### src/rtl/hex_resp_tx.sv
// Formats a binary value as an ASCII hex line ("0x" prefix, MSB-first digits, CR/LF) and
// feeds it byte by byte into the uart_if tx_irq/tx_data/tx_busy handshake.
module hex_resp_tx #(
    parameter int unsigned DATA_WIDTH = 32,
    parameter int unsigned PREFIX_EN  = 1,
    parameter int unsigned EOL_CRLF   = 1
) (
    input  logic                  clk_i,
    input  logic                  rst_i,
    input  logic                  req_i,
    input  logic [DATA_WIDTH-1:0] req_data_i,
    output logic                  busy_o,
    output logic                  done_o,
    output logic                  tx_irq_o,
    output logic [7:0]            tx_data_o,
    input  logic                  tx_busy_i
);

    localparam int unsigned NumDigits = DATA_WIDTH / 4;
    localparam int unsigned PfxLen    = (PREFIX_EN != 0) ? 2 : 0;
    localparam int unsigned EolLen    = (EOL_CRLF != 0) ? 2 : 1;
    localparam int unsigned LineLen   = PfxLen + NumDigits + EolLen;
    localparam int unsigned IdxW      = $clog2(LineLen + 1);

    localparam logic [IdxW-1:0] LastIdx = IdxW'(LineLen - 1);
    localparam logic [IdxW-1:0] EolLo   = IdxW'(PfxLen + NumDigits);

    typedef enum logic [1:0] {
        StIdle,
        StSend,
        StHold,
        StDone
    } state_e;

    state_e                state_q, state_d;
    logic [IdxW-1:0]       idx_q, idx_d;
    logic [DATA_WIDTH-1:0] shift_q, shift_d;
    logic                  busy_q, done_q, tx_irq_q;
    logic [7:0]            tx_data_q;
    logic                  fire_d;
    logic [7:0]            byte_d;

    function automatic logic in_prefix(input logic [IdxW-1:0] idx);
        return (PREFIX_EN != 0) && (idx < IdxW'(2));
    endfunction

    function automatic logic [7:0] hex_ascii(input logic [3:0] nib);
        return (nib < 4'd10) ? (8'h30 + {4'h0, nib}) : (8'h37 + {4'h0, nib});
    endfunction

    function automatic logic [7:0] line_byte(input logic [IdxW-1:0] idx, input logic [3:0] nib);
        if (in_prefix(idx)) begin
            return (idx == '0) ? 8'h30 : 8'h78;
        end
        if (idx < EolLo) begin
            return hex_ascii(nib);
        end
        if ((EOL_CRLF != 0) && (idx == EolLo)) begin
            return 8'h0D;
        end
        return 8'h0A;
    endfunction

    // A pulse is visible for the whole SEND cycle in which it is issued, so tx_irq_q
    // means "the byte at idx_q goes out now".
    always_comb begin
        state_d = state_q;
        idx_d   = idx_q;
        shift_d = shift_q;
        unique case (state_q)
            StIdle, StDone: begin
                if (req_i) begin
                    state_d = StSend;
                    idx_d   = '0;
                    shift_d = req_data_i;
                end else begin
                    state_d = StIdle;
                end
            end
            StSend: begin
                if (tx_irq_q) begin
                    idx_d = idx_q + 1'b1;
                    if (!in_prefix(idx_q) && (idx_q < EolLo)) begin
                        shift_d = shift_q << 4;
                    end
                    state_d = (idx_q == LastIdx) ? StDone : StHold;
                end
            end
            StHold: begin
                state_d = StSend;
            end
            default: begin
                state_d = StIdle;
            end
        endcase
    end

    // Outputs are registered from next-state values; the pulse decision for the coming
    // SEND cycle uses tx_busy_i sampled in the cycle before it.
    always_comb begin
        fire_d = (state_d == StSend) && !tx_busy_i;
        byte_d = line_byte(idx_d, shift_d[DATA_WIDTH-1 -: 4]);
    end

    always_ff @(posedge clk_i or posedge rst_i) begin
        if (rst_i) begin
            state_q   <= StIdle;
            idx_q     <= '0;
            shift_q   <= '0;
            busy_q    <= 1'b0;
            done_q    <= 1'b0;
            tx_irq_q  <= 1'b0;
            tx_data_q <= 8'h00;
        end else begin
            state_q  <= state_d;
            idx_q    <= idx_d;
            shift_q  <= shift_d;
            busy_q   <= (state_d == StSend) || (state_d == StHold);
            done_q   <= (state_d == StDone);
            tx_irq_q <= fire_d;
            if (fire_d) begin
                tx_data_q <= byte_d;
            end
        end
    end

    assign busy_o    = busy_q;
    assign done_o    = done_q;
    assign tx_irq_o  = tx_irq_q;
    assign tx_data_o = tx_data_q;

endmodule

### config.mk
export PLATFORM = asap7
export DESIGN_NAME = hex_resp_tx
export DESIGN_NICKNAME = d
export VERILOG_FILES = /design/src/rtl/hex_resp_tx.sv
export SDC_FILE = /design/constraint.sdc
export NUM_CORES = 1
export LEC_CHECK = 0
export ABC_AREA = 1
export BUFFER_PORTS_ARGS = -buffer_cell BUFx2_ASAP7_75t_R
export CORE_MARGIN = 1.2
export CORE_UTILIZATION = 30
export CORNER = BC
export CTS_BUF_LIST = BUFx16f_ASAP7_75t_R
export CTS_CLUSTER_SIZE = 8
export DETAILED_ROUTE_END_ITERATION = 7
export GPL_TIMING_DRIVEN = 0
export PLACE_DENSITY = 0.58
export SETUP_SLACK_MARGIN = 2.0
export SLEW_MARGIN = 20
export SYNTH_ARGS = -nofsm -noshare
export SYNTH_HDL_FRONTEND = slang
export SYNTH_SLANG_ARGS = --single-unit
export TNS_END_PERCENT = 20
### constraint.sdc
# times in ps, capacitances in fF
create_clock -name clk_i -period 280 [get_ports clk_i]
set_clock_uncertainty 10 [all_clocks]
set_input_delay 56 -clock clk_i [delete_from_list [all_inputs] [get_ports clk_i]]
set_output_delay 56 -clock clk_i [all_outputs]
set_load 2 [all_outputs]
==> results of run 1 <==
## state kept, by name, summed over array words and instances (netlist names)
signal     flops
busy_o         1
state_q        2
shift_q       32
tx_data_o      6
idx_q          4
tx_irq_o       1
done_o         1
## worst reg2reg max path, stage delays in order, from the launching register on
cell and delay [ps]:
DFFASRHQNx1 58, INVx2 17, NOR2x2 23, INVx2 24, AOI21x1 15, OAI21x1 19, NAND2x2 14, NAND3x1 22
INVx1 14, OR3x1 24, NAND2x1 10
## stage by stage
stage	setup WS, ps	util	power [W]	cell area (um2)	hold slack, ps
detailed placement	21.2	0.365	0.00142	47.4	30.5
finish	15.3	0.379	0.00168	49.1	28.4
CTS	17.5	0.379	0.00169	49.1	28.5
global placement	20.9	0.365	0.00142	47.4	30.0
global route	5.76	0.379	0.00175	49.1	28.7
floorplan	36.0	-	0.00129	41.7	28.3
## cells by family (layout without fill, tap and decap cells)
group / after synthesis / in the layout / share of synthesized area
flops: 47 / 47 / 0.449
compound gates: 94 / 94 / 0.253
fa+ha+maj: 1 / 1 / 0.00331
other cells: 2 / 48 / 0.00220
xor+xnor: 3 / 3 / 0.0121
buf+inv: 81 / 132 / 0.105
simple gates: 69 / 69 / 0.175
## routing by layer
metal	GRT usage	vias to the layer above
M3	0.0968	151
M7	0	-
M2	0.126	1564
M6	0	0
M4	0.0184	20
M5	0.0122	0
M1	-	1119
## cell type report
class                      count  area [um2]  area share
buffer                        16        1.28      0.0261
timing repair buffer          44        3.21      0.0653
tap                           84        2.45      0.0498
multi-input combinational    167        17.6       0.358
inverter                      65        2.92      0.0593
clock buffer                   5        1.60      0.0326
clock inverter                 2       0.160     0.00326
tie                           48        2.10      0.0427
sequential                    47        17.8       0.363
## worst min-delay path by stage
stage                             start                        to  slack (ps)  cells after the start
6_report                  req_data_i[2]    shift_q[2]$_DFFE_PP0P_          28                      2
5_1_grt                   req_data_i[3]    shift_q[3]$_DFFE_PP0P_          29                      2
4_1_cts                   req_data_i[3]    shift_q[3]$_DFFE_PP0P_          28                      2
3_5_place_dp   tx_data_o[5]$_DFFE_PP0P_  tx_data_o[5]$_DFFE_PP0P_          30                      1
3_3_place_gp   tx_data_o[5]$_DFFE_PP0P_  tx_data_o[5]$_DFFE_PP0P_          30                      1
2_1_floorplan  tx_data_o[5]$_DFFE_PP0P_  tx_data_o[5]$_DFFE_PP0P_          28                      1
## cells in the final DEF, fill, tap and decap left out, drive strengths merged
| cell | n |
|---|---|
| AND2 | 4 |
| AND3 | 3 |
| AO21 | 33 |
| AO32 | 28 |
| AOI21 | 11 |
| AOI22 | 2 |
| BUF | 65 |
| DFFASRHQN | 47 |
| INV | 67 |
| MAJ | 1 |
| NAND2 | 20 |
| NAND3 | 5 |
| NOR2 | 31 |
| NOR3 | 5 |
| OAI21 | 20 |
| OR3 | 1 |
| TIEHI | 47 |
| TIELO | 1 |
| XNOR2 | 1 |
| XOR2 | 2 |
## power by group
group          total, W  internal [W]  switching, W
logic          0.000934      0.000362      0.000573
clock network  0.000268      0.000167      0.000101
registers      0.000482      0.000423     0.0000595
==> impl_metrics.py, run 1 <==
metrics = {
    "critical_path": {
        "r2r-start": "state_q[1]$_DFF_PP0_",
        "timing_worst_setup_path_type": "reg2reg",
        "slowest_stage": "DFFASRHQNx1",
        "cp_num_buf_inv": 3,
        "crit_top_cell": "INVx2",
        "cp.required_ps": 288,
        "critical-path-top-delay-family": "simple AND/OR/NAND/NOR gates",
        "r2r_end": "tx_data_o[1]$_DFFE_PP0P_",
        "worstPathMaxFanout": 8,
        "cp.arrival_ps": 272,
        "crit_chain": "INVx2 > NOR2x2 > INVx2 > AOI21x1 > OAI21x1 > NAND2x2 > NAND3x1 > INVx1 > OR3x1 > NAND2x1",
        "cp_slowest_stage_delay_ps": 58,
        "crit_end": "tx_data_o[1]$_DFFE_PP0P_",
        "startpoint_type": "flop",
        "critPathCaptureType": "flop",
        "crit_start": "state_q[1]$_DFF_PP0_",
        "reg2reg_setup_slack_ps": 15,
        "rr_worst_depth": 10,
        "path_depth": 10,
    },
    "finish": {
        "fin_cells": 478,
        "diodes": 0,
        "area_growth_pct": 23.8,
        "finalNetCount": 430,
        "fillers": 628,
        "drive_gt1_frac": 0.208,
    },
    "yosys": {
        "async_flop_share": 1.00,
        "synth_flop_cell": "DFFASRHQNx1",
        "synth_top_area_share": 0.449,
        "synth.most_common_cell": "INVx1",
        "synth_top_cells_by_count": "INVx1 (62), DFFASRHQNx1 (47), AO21x1 (33)",
        "syn-cell-area_um2": 39.7,
        "yosys.area.top_type": "DFFASRHQNx1",
        "synth_cells": 297,
        "synth_seq_area_share": 0.449,
        "ys_top_cells_by_area": "DFFASRHQNx1 (45%), AO32x1 (8.2%), AO21x1 (7.3%)",
        "synth_seq_cells": 47,
        "syn_avg_cell_area_um2": 0.134,
        "yosys_warnings": 1,
        "synthDistinctLibCells": 26,
    },
    "placement": {
        "dp_hpwl_um": 621,
        "gp_routability_congestion": 0.536,
        "placedCellCount": 471,
        "port_buffers": 44,
    },
    "floorplan": {
        "coreArea_um2": 130,
        "die_height_um": 13.9,
        "io_pins": 47,
        "initial_utilization": 0.306,
        "placementRows": 42,
        "die_area_um2": 193,
        "die_w_um": 13.9,
    },
    "cts": {
        "htree_levels": 2,
        "clock_latency_ps": 33,
        "hold_buffers": 0,
        "cts_setup_buffers": 0,
        "max-clock-path-buffers": 2,
        "cts_tree": "built",
        "cts.reportedPaths.clkPinSlew_ps": 10,
        "cts_resized": 0,
        "root_buffer": "BUFx16f",
        "cts_buffers": 5,
        "cts.sinks": 47,
    },
    "sta": {
        "relSlewSlack": 0.504,
        "maxSlewViolCount": 0,
        "setup_tns_ps": 0,
        "fmax_mhz": 3780,
        "finalSetupViolCount": 0,
        "period_share": 0.945,
        "fin_crit_ps": 265,
        "tightest_slew_ps": 159,
        "hold_viol": 0,
        "rsz0062_at_grt": "false",
    },
    "global_routing": {
        "grtUsageTotal": 0.0517,
        "grt_pass1_vias": 2687,
        "grt_pass1_wl_um": 1310,
        "grt_max_degree": 48,
        "overflow": 0,
    },
    "route": {
        "dr.pass1.iters": 3,
        "wl_um": 802,
        "routed.top_layer": "M5",
        "first_iter_violations": 70,
        "routed_via_density": 5.97,
        "vias": 2854,
        "route.detailed.drc": 0,
        "wl_m4_um": 75,
        "post_drt_wl_per_cell_um": 1.68,
        "m3WireLength_um": 367,
        "wl_m2_um": 336,
        "postRouteAntennaNets": 0,
    },
    "flow_run": {
        "drv_cap": 0,
    },
    "status": {
        "status": "finished clean",
    },
    "power": {
        "powerDensity_nw_per_um2": 34300,
        "power_leakage_nw": 22.1,
        "ir_worst_vdd_mv": 7.38,
    },
    "worst_hold_path": {
        "hold_path.class": "in2reg",
    },
}
No activity file was read; power rests on OpenSTA's default activity.
==> inputs of run 2 (changes only) <==
--- a/config.mk
+++ b/config.mk
@@ -5,7 +5,7 @@
 export SDC_FILE = /design/constraint.sdc
 export NUM_CORES = 1
 export LEC_CHECK = 0
-export ABC_AREA = 1
+export ABC_AREA = 0
 export BUFFER_PORTS_ARGS = -buffer_cell BUFx2_ASAP7_75t_R
 export CORE_MARGIN = 1.2
 export CORE_UTILIZATION = 30
==> run 2 against run 1 <==
  * Clock power up 5%
  * Core utilization increased by 0.97 points
  * Synthesized area down 3.0%
  * Die area decreased by 2.5%
  * Final area down 1.8%
  * Combinational power rose by 3.9%
==> impl_metrics.py, run 2 <==
metrics = {
    "yosys": {
        "synthDistinctLibCells": 38,
        "yosys_warnings": 1,
        "async_flop_share": 1.00,
        "synth_seq_cells": 47,
        "synth_cells": 265,
        "yosys.area.top_type": "DFFASRHQNx1",
        "synth_top_cells_by_count": "INVx1 (54), DFFASRHQNx1 (47), AO221x1 (30)",
        "synth.most_common_cell": "INVx1",
        "syn-cell-area_um2": 38.5,
        "synth_top_area_share": 0.463,
        "synth_flop_cell": "DFFASRHQNx1",
        "synth_seq_area_share": 0.463,
        "syn_avg_cell_area_um2": 0.145,
        "ys_top_cells_by_area": "DFFASRHQNx1 (46%), AO221x1 (11%), OA21x2 (7.4%)",
    },
    "sta": {
        "fin_crit_ps": 263,
        "finalSetupViolCount": 0,
        "fmax_mhz": 3800,
        "tightest_slew_ps": 156,
        "hold_ws_ps": 27.5,
        "rsz0062_at_grt": "false",
        "period_share": 0.941,
        "maxSlewViolCount": 0,
        "hold_viol": 0,
        "relSlewSlack": 0.514,
        "setup_tns_ps": 0,
    },
    "flow_run": {
        "drv_cap": 0,
    },
    "cts": {
        "cts_tree": "built",
        "htree_levels": 2,
        "cts_resized": 0,
        "hold_buffers": 0,
        "cts.sinks": 47,
        "cts.reportedPaths.clkPinSlew_ps": 11,
        "max-clock-path-buffers": 2,
        "root_buffer": "BUFx16f",
        "cts_setup_buffers": 0,
        "clock_latency_ps": 33,
        "cts_buffers": 5,
    },
    "placement": {
        "placedCellCount": 438,
        "gp_routability_congestion": 0.571,
        "port_buffers": 45,
        "dp_hpwl_um": 614,
    },
    "route": {
        "wl_um": 816,
        "wl_m4_um": 54,
        "wl_m2_um": 319,
        "first_iter_violations": 74,
        "route.detailed.drc": 0,
        "post_drt_wl_per_cell_um": 1.83,
        "routed.top_layer": "M5",
        "vias": 2880,
        "m3WireLength_um": 407,
        "dr.pass1.iters": 4,
        "routed_via_density": 6.46,
        "postRouteAntennaNets": 0,
    },
    "critical_path": {
        "reg2reg_setup_slack_ps": 17,
        "crit_chain": "BUFx3 > XNOR2x2 > NAND2x1 > AO32x1 > BUFx2 > BUFx2 > AO221x1 > OA21x2",
        "cp.arrival_ps": 272,
        "worstPathMaxFanout": 10,
        "crit_top_cell": "BUFx2",
        "cp_num_buf_inv": 3,
        "timing_worst_setup_path_type": "reg2reg",
        "cp.required_ps": 288,
        "startpoint_type": "flop",
        "critical-path-top-delay-family": "buffers and inverters",
        "slowest_stage": "DFFASRHQNx1",
        "critPathCaptureType": "flop",
        "cp_slowest_stage_delay_ps": 42,
    },
    "power": {
        "powerDensity_nw_per_um2": 36100,
        "p_total_w": 0.00174,
        "power_leakage_nw": 21.6,
        "ir_worst_vdd_mv": 8.52,
    },
    "floorplan": {
        "die_height_um": 13.7,
        "io_pins": 47,
        "die_area_um2": 188,
        "placementRows": 41,
        "coreArea_um2": 124,
        "initial_utilization": 0.310,
        "die_w_um": 13.7,
    },
    "finish": {
        "largest-register": "shift_q",
        "multi_input_area_um2": 16.8,
        "fin_cells": 446,
        "area_growth_pct": 25.4,
        "mostFrequentLayoutCell": "BUFx2",
        "mostFrequentLayoutCells": "BUFx2 (59), INVx1 (53), DFFASRHQNx1 (47), TIEHIx1 (47), AO221x1 (30)",
        "finalNetCount": 399,
        "seq_area_um2": 17.8,
        "diodes": 0,
        "fillers": 642,
        "largest_reg_flops": 32,
        "drive_gt1_frac": 0.352,
    },
    "global_routing": {
        "grt_pass1_vias": 2755,
        "grt_max_degree": 48,
        "grt_pass1_wl_um": 1330,
        "overflow": 0,
        "grtUsageTotal": 0.0547,
    },
    "status": {
        "status": "finished clean",
    },
    "worst_hold_path": {
        "hold_path.class": "in2reg",
    },
}
## run 2: per-stage QoR
stage | area (um2) | util | setup slack, ps
final | 48.3 | 0.388 | 16.6
after global routing | 48.3 | 0.388 | 10.0
after CTS | 48.3 | 0.388 | 19.1
after detailed placement | 46.2 | 0.371 | 22.2
after global placement | 46.2 | 0.371 | 23.2
after floorplan | 40.5 | - | 36.6
## run 2: final timing paths
| path | from | to | cells past startpoint |
|---|---|---|---|
| worst max-delay path | state_q[0]$_DFF_PP0_ | shift_q[24]$_DFFE_PP0P_ | 8 |
| worst min-delay path | req_data_i[2] | shift_q[2]$_DFFE_PP0P_ | 2 |
| worst max register to register | state_q[0]$_DFF_PP0_ | shift_q[24]$_DFFE_PP0P_ | 8 |
| worst min register to register | tx_data_o[5]$_DFFE_PP0P_ | tx_data_o[5]$_DFFE_PP0P_ | 1 |
| max in group asynchronous | rst_i | shift_q[11]$_DFFE_PP0P_ | 2 |
| min in group asynchronous | rst_i | tx_data_o[3]$_DFFE_PP0P_ | 2 |
## run 2: cell type report
| cell class | instances | share of cell area |
|---|---|---|
| buffer | 17 | 0.0290 |
| clock buffer | 5 | 0.0332 |
| clock inverter | 3 | 0.00997 |
| inverter | 55 | 0.0504 |
| multi-input combinational | 144 | 0.347 |
| sequential | 47 | 0.369 |
| tap | 82 | 0.0495 |
| tie | 48 | 0.0435 |
| timing repair buffer | 45 | 0.0680 |
## run 2: kinds of logic (layout without fill, tap and decap cells)
| family | Yosys count | count (layout) | share of synthesized area |
|---|---|---|---|
| compound gates | 92 | 92 | 0.296 |
| buf+inv | 72 | 125 | 0.0992 |
| flops | 47 | 47 | 0.463 |
| simple gates | 45 | 45 | 0.111 |
| xor+xnor | 5 | 5 | 0.0212 |
| fa+ha+maj | 2 | 2 | 0.00682 |
| other cells | 2 | 48 | 0.00227 |
## run 2: where the power goes
part,total (W),switching (W),internal [W]
clock,0.000281,0.000111,0.000170
combinational,0.000970,0.000484,0.000486
sequential,0.000494,0.0000579,0.000436
total,0.00174,0.000653,0.00109
## run 2: routing by layer
| layer | vias up | GRT usage |
|---|---|---|
| M7 | - | 0 |
| M6 | 0 | 0 |
| M5 | 0 | 0.0231 |
| M4 | 35 | 0.0147 |
| M3 | 141 | 0.112 |
| M2 | 1635 | 0.117 |
| M1 | 1069 | - |
==> inputs of run 3 (changes only) <==
--- a/config.mk
+++ b/config.mk
@@ -8,13 +8,13 @@
 export ABC_AREA = 0
 export BUFFER_PORTS_ARGS = -buffer_cell BUFx2_ASAP7_75t_R
 export CORE_MARGIN = 1.2
-export CORE_UTILIZATION = 30
+export CORE_UTILIZATION = 41
 export CORNER = BC
 export CTS_BUF_LIST = BUFx16f_ASAP7_75t_R
 export CTS_CLUSTER_SIZE = 8
 export DETAILED_ROUTE_END_ITERATION = 7
 export GPL_TIMING_DRIVEN = 0
-export PLACE_DENSITY = 0.58
+export PLACE_DENSITY = 0.71
 export SETUP_SLACK_MARGIN = 2.0
 export SLEW_MARGIN = 20
 export SYNTH_ARGS = -nofsm -noshare
==> run 3 against run 2 <==
  * Clock power decreased by 4%
  * Total power decreased by 0.69%
  * Via count decreased by 0.80%
  * Non-clock buffer count unchanged
  * Maximum frequency increased by 2.3%
  * Final cell count decreased by 2.7%
  * Final area decreased by 1.3%
  * Count of clock-buffer cells in the layout unchanged
  * Global-route usage increased by 0.90 points
  * Register-to-register slack improved by 6 ps
  * Sequential share of layout area increased by 0.49 points
  * Highest routed layer unchanged
==> impl_metrics.py, run 3 (same netlist as run 2, synthesis figures left out) <==
metrics = {
    "status": {
        "status": "finished clean",
    },
    "critical_path": {
        "timing_worst_setup_path_type": "reg2reg",
        "r2r-start": "state_q[0]$_DFF_PP0_",
        "reg2reg_setup_slack_ps": 22,
        "worstPathMaxFanout": 10,
        "r2r_end": "shift_q[26]$_DFFE_PP0P_",
        "critPathCaptureType": "flop",
        "startpoint_type": "flop",
        "cp.arrival_ps": 265,
        "rr_worst_depth": 8,
        "cp.required_ps": 288,
    },
    "finish": {
        "final_cell_area_um2": 47.6,
        "finalNetCount": 399,
        "fin_cells": 434,
        "mostFrequentLayoutCell": "BUFx2",
        "drive_gt1_frac": 0.349,
        "largest_reg_flops": 32,
        "utilization": 0.525,
        "largest-register": "shift_q",
        "diodes": 0,
        "mostFrequentLayoutCells": "BUFx2 (59), INVx1 (54), DFFASRHQNx1 (47), TIEHIx1 (47), AO221x1 (30)",
        "area_growth_pct": 23.8,
    },
    "route": {
        "wl_um": 771,
        "routed_via_density": 6.58,
        "vias": 2857,
        "post_drt_wl_per_cell_um": 1.78,
        "dr.pass1.iters": 4,
        "postRouteAntennaNets": 0,
        "first_iter_violations": 101,
        "route.detailed.drc": 0,
    },
    "floorplan": {
        "initial_utilization": 0.424,
        "die_area_um2": 146,
        "io_pins": 47,
        "die_w_um": 12.1,
        "placementRows": 35,
        "die_height_um": 12.1,
        "coreArea_um2": 90.8,
    },
    "sta": {
        "fin_crit_ps": 258,
        "fmax_mhz": 3880,
        "relSlewSlack": 0.485,
        "tightest_slew_ps": 165,
        "setup_tns_ps": 0,
        "hold_ws_ps": 27.3,
        "period_share": 0.920,
        "maxSlewViolCount": 0,
        "rsz0062_at_grt": "false",
        "finalSetupViolCount": 0,
        "hold_viol": 0,
    },
    "global_routing": {
        "grt_pass1_wl_um": 1230,
        "grt_max_degree": 48,
        "overflow": 0,
        "grt_pass1_vias": 2606,
        "grtUsageTotal": 0.0636,
    },
    "cts": {
        "cts.reportedPaths.clkPinSlew_ps": 11,
        "cts.sinks": 47,
        "max-clock-path-buffers": 2,
        "cts_buffers": 5,
        "clock_latency_ps": 33,
        "hold_buffers": 0,
        "htree_levels": 2,
        "cts_setup_buffers": 0,
        "cts_tree": "built",
        "cts_resized": 0,
        "root_buffer": "BUFx16f",
    },
    "placement": {
        "dp_hpwl_um": 589,
        "port_buffers": 45,
        "gp_routability_congestion": 0.581,
        "placedCellCount": 426,
        "place_area_um2": 45.8,
    },
    "power": {
        "power_leakage_nw": 21.5,
        "powerDensity_nw_per_um2": 36400,
        "ir_worst_vdd_mv": 8.49,
    },
    "flow_run": {
        "drv_cap": 0,
    },
    "worst_hold_path": {
        "holdPathStages": 2,
        "hold_path.class": "in2reg",
        "min_delay_worst_endpoint": "shift_q[2]$_DFFE_PP0P_",
        "min-delay-start": "req_data_i[2]",
    },
}
## run 3: cell count changes in the layout (fill, tap and decap cells not counted), sizes merged
cell,before,now
INV,57,58
CKINVDC,1,0
## run 3: layout make-up
class	count	area [um2]
Fill cell	471	43.2
Clock buffer	5	1.60
Inverter	55	2.43
Sequential cell	47	17.8
Multi-Input combinational cell	144	16.8
Buffer	17	1.40
Tie cell	48	2.10
Clock inverter	3	0.204
Timing Repair Buffer	45	3.28
Tap cell	70	2.04
## run 3: per-layer routing
| layer | GRT usage | vias up | wire [um] | share of wire |
|---|---|---|---|---|
| M1 | - | 1070 | - | - |
| M2 | 0.143 | 1562 | 282 | 0.37 |
| M7 | 0 | - | 0 | 0 |
| M6 | 0 | 0 | 0 | 0 |
| M4 | 0.0151 | 37 | 67 | 0.087 |
| M3 | 0.130 | 188 | 387 | 0.50 |
| M5 | 0.0233 | 0 | 34 | 0.044 |
## run 3: worst max-delay path by stage
| stage | from | endpoint | cells past startpoint |
|---|---|---|---|
| final | state_q[0]$_DFF_PP0_ | shift_q[26]$_DFFE_PP0P_ | 8 |
| after global routing | state_q[0]$_DFF_PP0_ | shift_q[12]$_DFFE_PP0P_ | 8 |
| after CTS | idx_q[2]$_DFF_PP0_ | tx_data_o[6]$_DFFE_PP0P_ | 7 |
| after detailed placement | idx_q[2]$_DFF_PP0_ | tx_data_o[6]$_DFFE_PP0P_ | 7 |
| after global placement | req_i | tx_data_o[6]$_DFFE_PP0P_ | 8 |
| after floorplan | idx_q[2]$_DFF_PP0_ | tx_data_o[6]$_DFFE_PP0P_ | 7 |
## run 3: where the power goes
part / switching (W) / internal [W] / total, W / leakage (nW)
sequential: 0.0000586 / 0.000436 / 0.000495 / 5.42
clock: 0.000103 / 0.000167 / 0.000270 / 1.76
combinational: 0.000482 / 0.000486 / 0.000967 / 14.3
total: 0.000643 / 0.00109 / 0.00173 / 21.5
## run 3: critical path, stage by stage, from the launching register on
cell and delay (ps):
DFFASRHQNx1 42, BUFx3 23, XNOR2x2 36, NAND2x1 25, AO32x1 22, BUFx2 22, BUFx2 25, AO221x1 19
OA21x2 16
## run 3: metrics by stage
step | worst slack (ps) | power [W]
after global placement | 25.8 | 0.00145
after detailed placement | 24.5 | 0.00147
after global routing | 14.7 | 0.00179
after CTS | 22.1 | 0.00174
final | 22.4 | 0.00173
after floorplan | 36.6 | 0.00135
